--- config.mk ---
export PLATFORM = asap7
export DESIGN_NAME = power_ramp_pwm
export DESIGN_NICKNAME = d
export VERILOG_FILES = /design/src/rtl/power_pkg.sv /design/src/rtl/pwm_tick_gen.sv /design/src/rtl/power_ramp_pwm.sv
export SDC_FILE = /design/constraint.sdc
export NUM_CORES = 1
export LEC_CHECK = 0
export BUFFER_PORTS_ARGS = -buffer_cell BUFx2_ASAP7_75t_R
export CAP_MARGIN = 10
export CORE_MARGIN = 1.2
export CORE_UTILIZATION = 38
export CORNER = BC
export CTS_BUF_LIST = BUFx2_ASAP7_75t_R
export CTS_CLUSTER_DIAMETER = 25
export DETAILED_ROUTE_END_ITERATION = 12
export SYNTH_ARGS = -nofsm -noshare
export SYNTH_HDL_FRONTEND = slang
export SYNTH_HIERARCHICAL = 1
export SYNTH_MINIMUM_KEEP_SIZE = 0
export SYNTH_SLANG_ARGS = --single-unit
--- constraint.sdc ---
# times in ps, capacitances in fF
create_clock -name clk -period 380 [get_ports clk]
set_clock_uncertainty 15 [all_clocks]
set_input_delay 38 -clock clk [delete_from_list [all_inputs] [get_ports clk]]
set_output_delay 38 -clock clk [all_outputs]
set_load 5 [all_outputs]
--- src/rtl/power_pkg.sv ---
// Shared types and level helpers for the chassis power ramp PWM block.
package power_pkg;

    localparam int PWM_BITS  = 4;
    localparam int PWM_SLOTS = 16;

    localparam logic [PWM_BITS-1:0] LEVEL_ZERO = 4'd0;
    localparam logic [PWM_BITS-1:0] LEVEL_ONE  = 4'd1;
    localparam logic [PWM_BITS-1:0] LEVEL_MAX  = 4'd15;

    typedef enum logic [1:0] {
        IDLE      = 2'd0,
        RAMP_UP   = 2'd1,
        RAMP_DOWN = 2'd2,
        HOLD      = 2'd3
    } ramp_state_e;

    // One saturating step of the applied level toward the target.
    function automatic logic [PWM_BITS-1:0] step_toward(
        input logic [PWM_BITS-1:0] level,
        input logic [PWM_BITS-1:0] target
    );
        logic [PWM_BITS-1:0] next_level;
        if ((target > level) && (level != LEVEL_MAX)) begin
            next_level = level + LEVEL_ONE;
        end else if ((target < level) && (level != LEVEL_ZERO)) begin
            next_level = level - LEVEL_ONE;
        end else begin
            next_level = level;
        end
        return next_level;
    endfunction

    function automatic ramp_state_e classify(
        input logic [PWM_BITS-1:0] level,
        input logic [PWM_BITS-1:0] target
    );
        ramp_state_e st;
        if (target > level) begin
            st = RAMP_UP;
        end else if (target < level) begin
            st = RAMP_DOWN;
        end else if (level == LEVEL_ZERO) begin
            st = IDLE;
        end else begin
            st = HOLD;
        end
        return st;
    endfunction

endpackage

--- src/rtl/pwm_tick_gen.sv ---
// Prescaler and 16-slot PWM slot counter; flags the last tick of every period.
module pwm_tick_gen
    import power_pkg::*;
#(
    parameter int PRESC = 2
) (
    input  logic                clk,
    input  logic                rst,
    output logic                tick,
    output logic [PWM_BITS-1:0] pwm_cnt,
    output logic                boundary
);

    localparam int              PC_W       = (PRESC > 1) ? $clog2(PRESC) : 1;
    localparam logic [PC_W-1:0] PRESC_LAST = PC_W'(PRESC - 1);
    localparam logic [PC_W-1:0] PRESC_ONE  = PC_W'(1);

    logic [PC_W-1:0]     presc_cnt_q;
    logic [PC_W-1:0]     presc_cnt_d;
    logic [PWM_BITS-1:0] pwm_cnt_q;
    logic [PWM_BITS-1:0] pwm_cnt_d;
    logic                tick_s;

    // Next-count logic; the slot counter wraps 15 -> 0 naturally.
    always_comb begin
        tick_s      = (presc_cnt_q == PRESC_LAST);
        presc_cnt_d = presc_cnt_q;
        pwm_cnt_d   = pwm_cnt_q;
        if (tick_s) begin
            presc_cnt_d = '0;
            pwm_cnt_d   = pwm_cnt_q + LEVEL_ONE;
        end else begin
            presc_cnt_d = presc_cnt_q + PRESC_ONE;
        end
    end

    // Counter registers.
    always_ff @(posedge clk) begin
        if (rst) begin
            presc_cnt_q <= '0;
            pwm_cnt_q   <= '0;
        end else begin
            presc_cnt_q <= presc_cnt_d;
            pwm_cnt_q   <= pwm_cnt_d;
        end
    end

    assign tick     = tick_s;
    assign pwm_cnt  = pwm_cnt_q;
    assign boundary = tick_s && (pwm_cnt_q == LEVEL_MAX);

endmodule

--- src/rtl/power_ramp_pwm.sv ---
// Soft-ramped PWM drive for one chassis power actuator; level changes land only on period boundaries.
module power_ramp_pwm
    import power_pkg::*;
#(
    parameter int PRESC     = 2,
    parameter int RAMP_STEP = 2
) (
    input  logic                clk,
    input  logic                rst,
    input  logic [PWM_BITS-1:0] chs_power,
    input  logic                chs_mode,
    output logic                pwm_out,
    output logic [PWM_BITS-1:0] cur_level,
    output logic                busy,
    output logic                period_start
);

    localparam int              RC_W      = (RAMP_STEP > 1) ? $clog2(RAMP_STEP) : 1;
    localparam logic [RC_W-1:0] RAMP_LAST = RC_W'(RAMP_STEP - 1);
    localparam logic [RC_W-1:0] RAMP_ONE  = RC_W'(1);

    logic                tick_unused_s;
    logic [PWM_BITS-1:0] pwm_cnt_s;
    logic                boundary_s;

    logic [PWM_BITS-1:0] target_q,       target_d;
    logic [PWM_BITS-1:0] cur_level_q,    cur_level_d;
    logic [RC_W-1:0]     ramp_cnt_q,     ramp_cnt_d;
    ramp_state_e         state_q,        state_d;
    logic                pwm_out_q,      pwm_out_d;
    logic                busy_q,         busy_d;
    logic                period_start_q, period_start_d;

    logic [PWM_BITS-1:0] sampled_s;
    logic                reversal_s;
    logic [RC_W-1:0]     ramp_base_s;

    pwm_tick_gen #(
        .PRESC (PRESC)
    ) u_tick_gen (
        .clk      (clk),
        .rst      (rst),
        .tick     (tick_unused_s),
        .pwm_cnt  (pwm_cnt_s),
        .boundary (boundary_s)
    );

    // Target sampling, ramp pacing and state update, all gated by the period boundary.
    always_comb begin
        target_d       = target_q;
        cur_level_d    = cur_level_q;
        ramp_cnt_d     = ramp_cnt_q;
        state_d        = state_q;
        pwm_out_d      = (pwm_cnt_s < cur_level_q);
        period_start_d = boundary_s;

        sampled_s   = chs_mode ? chs_power : LEVEL_ZERO;
        // The previous target records which side of the level we were ramping toward.
        reversal_s  = ((target_q > cur_level_q) && (sampled_s < cur_level_q)) ||
                      ((target_q < cur_level_q) && (sampled_s > cur_level_q));
        ramp_base_s = reversal_s ? '0 : ramp_cnt_q;

        if (boundary_s) begin
            target_d = sampled_s;
            if (sampled_s == cur_level_q) begin
                ramp_cnt_d = '0;
            end else if (ramp_base_s == RAMP_LAST) begin
                cur_level_d = step_toward(cur_level_q, sampled_s);
                ramp_cnt_d  = '0;
            end else begin
                ramp_cnt_d = ramp_base_s + RAMP_ONE;
            end
            state_d = classify(cur_level_d, sampled_s);
        end else begin
            target_d = target_q;
        end

        case (state_d)
            RAMP_UP:   busy_d = 1'b1;
            RAMP_DOWN: busy_d = 1'b1;
            IDLE:      busy_d = 1'b0;
            HOLD:      busy_d = 1'b0;
            default:   busy_d = 1'b0;
        endcase
    end

    // State and output registers.
    always_ff @(posedge clk) begin
        if (rst) begin
            target_q       <= LEVEL_ZERO;
            cur_level_q    <= LEVEL_ZERO;
            ramp_cnt_q     <= '0;
            state_q        <= IDLE;
            pwm_out_q      <= 1'b0;
            busy_q         <= 1'b0;
            period_start_q <= 1'b0;
        end else begin
            target_q       <= target_d;
            cur_level_q    <= cur_level_d;
            ramp_cnt_q     <= ramp_cnt_d;
            state_q        <= state_d;
            pwm_out_q      <= pwm_out_d;
            busy_q         <= busy_d;
            period_start_q <= period_start_d;
        end
    end

    assign pwm_out      = pwm_out_q;
    assign cur_level    = cur_level_q;
    assign busy         = busy_q;
    assign period_start = period_start_q;

endmodule

==> PnR_summary.wiki <==
{| class="wikitable"
! Metric !! Value
|-
| CP cell instances || XNOR2x1, OR4x1, AO31x2, OA211x2, AO211x2, OA21x2, OR2x2, OR5x1, AO32x1, OA211x2, AOI211x1
|-
| Global-route congestion overflow total || 0
|-
| Overall global routing resource usage || under 10%
|-
| Status || finished, final reports clean
|-
| Arrival time reported for the critical path endpoint || 375 ps
|-
| Final slew viol count || 0
|-
| Std cell rows || 29
|-
| Part of the total power dissipated in combinational logic || 16.5%
|-
| Count of H-tree levels built during CTS || 1
|-
| Critical path endpoint category || register
|-
| Post-cts gate resize count || 0
|-
| Leading register cell type out of synthesis || DFFHQNx1
|-
| Average wire length per cell after detail routing || about 1.7 µm
|-
| Share of power burned in the clock network || a little over a quarter
|-
| Global-route M4 utilization || 1.10%
|-
| Final-report hold violation count || 0
|-
| Post-synthesis async set-or-reset flop share || 0%
|-
| M2 Track Usage GR || 12.7%
|-
| Setup repair after global routing missed its margin || no
|-
| Yosys warnings || 33
|-
| Length of routed M3 wiring || around 220 µm
|-
| Post-layout instance count excluding filler cells || between 200 and 300
|-
| Final ANT Viol Nets || 0
|-
| M4 Wirelength || 22 µm
|-
| Synthesized netlist net count || 208
|-
| Shortest period the worst path allows || 364 ps
|-
| Synth Instances || 201
|-
| Critical path required time || between 300 and 400 ps
|-
| Library cell contributing the largest single delay on the critical path || DFFHQNx1
|-
| Global routing's busiest layer || M2
|-
| Number of detailed-routing iterations run before antenna repair || 4
|-
| Antenna cell count || 0
|-
| Fraction of the yosys area taken by sequential cells || ~22%
|-
| Slew of the pin with the lowest slew margin || roughly 65 ps
|-
| Mapped Area || 24.6 µm²
|-
| Initial Utilization || between 30% and 40%
|-
| Sum of net half-perimeters after detailed placement || 345 µm
|-
| Power after layout || 0.000138 W
|-
| Routability congestion estimate || ~0.55
|-
| Routed wire length || between 400 and 500 µm
|-
| Fraction of final layout cells with drive strength greater than 1 || 41.2%
|-
| Cell-internal power || 0.0000976 W
|-
| M3 track demand over resource in global routing || 10.1%
|-
| Smallest hold slack || 10.9 ps
|-
| Average vias per placed instance || around 6.4
|-
| Buffer type at the clock tree root || BUFx2
|-
| Crit share post-route || 95.8%
|-
| Std-Cell Core Area || 62.6 µm²
|-
| Leakage component of the power || 17.9 nW
|-
| Width of the chip || 10.5 µm
|-
| Kind of critical path || register to register
|-
| Net switching share of the total power || 29.1%
|-
| Mean post-synth cell area || 0.123 µm²
|-
| Insertion delay to the later sink of the worst-skew pair || approximately 36 ps
|-
| Max IR drop VDD || 1470 µV
|-
| Vias in the first global route || 1509
|-
| Via count || 1718
|-
| Maximum fanout along the worst path || 8
|-
| CTS tree || built
|-
| Maximum frequency from static timing analysis || between 2 and 3 GHz
|-
| Maximum clock path buffer count || 2
|-
| Smallest setup slack after layout || 16.1 ps
|-
| CP dominant cell by count || OA211x2
|-
| Area of the die || 109 µm²
|-
| Worst-path clk slew || 28 ps
|-
| Max-Slew Margin vs Limit || between 70% and 80%
|-
| Post-layout net count || 219
|-
| Maximum number of pins on one net before global-route repair || 21
|-
| Delay contributed by the slowest stage of the critical path || 65 ps
|-
| Cts bufs inserted || 3
|-
| Number of flip-flops and latches in the synthesized netlist || 19
|-
| Global-route wire length before repair || between 700 and 800 µm
|-
| Number of DRC markers after the initial detailed-route iteration || 49
|-
| Clock Sinks || 19
|-
| Kind of path behind the tightest hold check || input pin to register
|-
| Accumulated negative setup slack || 0 ps
|-
| Power Density || 5160 nW/µm²
|-
| Layout Area Growth over Synthesis || 8.41%
|-
| Nature of the critical path startpoint || register
|-
| Setup slack after placement || between 20 and 25 ps
|-
| Power spent charging and discharging nets || 0.0000401 W
|-
| Count of placed standard cells including taps || 264
|-
| Part of the power in registers || 56.1%
|-
| IO Pins || 14
|-
| Number of buffers inserted by port buffering || 13
|-
| Die extent in y || 10.5 µm
|-
| Max Cap Viol || 0
|-
| Final setup vio count || 0
|-
| # DRC || 0
|-
| Post-synth cell types || 42
|-
| Sum of routed wire segments on M2 || 202 µm
|}
==> metrics by stage <==
step / utilization [%] / cell area [µm²]
2_1_floorplan: - / 24.6
3_3_place_gp: 42.1 / 26.3
3_5_place_dp: 42.1 / 26.3
4_1_cts: 42.7 / 26.7
5_1_grt: 42.7 / 26.7
6_report: 42.7 / 26.7
==> cell usage in the layout, fill, tap and decap left out, drive strengths merged <==
master	Yosys	final
AND2	13	13
AND3	6	6
AND4	7	7
AND5	3	3
AO21	10	10
AO211	3	3
AO31	2	2
AO32	2	2
AOI21	3	3
AOI211	3	3
AOI22	1	1
AOI221	1	1
BUF	14	23
DFFHQN	19	19
INV	26	27
MAJ	5	5
NAND2	14	14
NAND3	4	4
NOR2	9	9
NOR3	4	4
OA21	8	8
OA211	13	13
OA22	1	1
OA31	1	1
OAI21	2	2
OR2	7	7
OR3	5	5
OR4	5	5
OR5	1	1
XNOR2	7	7
XOR2	2	2
==> flip-flops by register name, summed over array words and instances, names as in the netlist <==
register and count:
u_tick_gen/tick 1, target_q 4, u_tick_gen/pwm_cnt 4, pwm_out 1
ramp_cnt_q 1, cur_level 4, busy 1, period_start 1
state_q 2
==> critical path, delay by kind of cell (launching register included) <==
kind / cells / cell delay, ps
compound gates: 7 / 158
xor+xnor: 1 / 24
simple gates: 3 / 89
flops: 1 / 65
==> metal layers <==
layer	up-vias	share of wire [%]
M6	0	0
M7	-	0
M4	12	4.8
M2	930	44
M3	60	48
M5	0	3.3
M1	716	-
==> synthesized netlist by cell type (all sizes together), types with 6 or more instances <==
cell     n  share of area, %
BUF     14               6.1
AND3     6               2.1
NAND2   14               5.2
INV     26               4.8
NOR2     9               3.2
OA211   13               6.2
OR2      7               2.5
DFFHQN  19                22
OA21     8               3.3
AO21    10               3.6
AND4     7               2.9
XNOR2    7               4.7
AND2    13               4.9
==> cell type report <==
cell class,count,area (µm²)
clock buffers,3,0.219
repair buffers,20,1.60
fillers,325,35.9
clock inverters,1,0.0583
flip-flops and latches,19,5.54
inverters,26,1.18
multi-input cells,142,16.4
well taps,58,1.69
==> repair_timing <==
item,in CTS,in global routing
setup buffers,0,0
endpoints found under the hold margin,2,0
hold buffers,1,0
==> power groups by stage <==
| stage | clock network, W | logic (W) | registers [W] |
|---|---|---|---|
| 3_3_place_gp | 0 | 0.0000224 | 0.0000804 |
| 6_report | 0.0000377 | 0.0000227 | 0.0000773 |
| 2_1_floorplan | 0 | 0.0000212 | 0.0000802 |
| 3_5_place_dp | 0 | 0.0000224 | 0.0000804 |
| 5_1_grt | 0.0000404 | 0.0000239 | 0.0000775 |
| 4_1_cts | 0.0000383 | 0.0000227 | 0.0000773 |
==> logic make-up after synthesis <==
| group | synth area share, % |
|---|---|
| xor+xnor | 6.04 |
| simple gates | 31.8 |
| flops | 22.5 |
| compound gates | 26.1 |
| buf+inv | 10.9 |
| fa+ha+maj | 2.66 |
==> worst paths after layout <==
check	end	slack, ps	cells after the start	from
worst max-delay path	state_q[1]$_SDFF_PP0_	16	11	cur_level[3]$_SDFFE_PP0P_
worst min-delay path	state_q[1]$_SDFF_PP0_	11	3	rst
worst max register to register	state_q[1]$_SDFF_PP0_	16	11	cur_level[3]$_SDFFE_PP0P_
worst min register to register	state_q[1]$_SDFF_PP0_	31	1	state_q[1]$_SDFF_PP0_
Note: power is estimated with default switching activity, not from simulation.
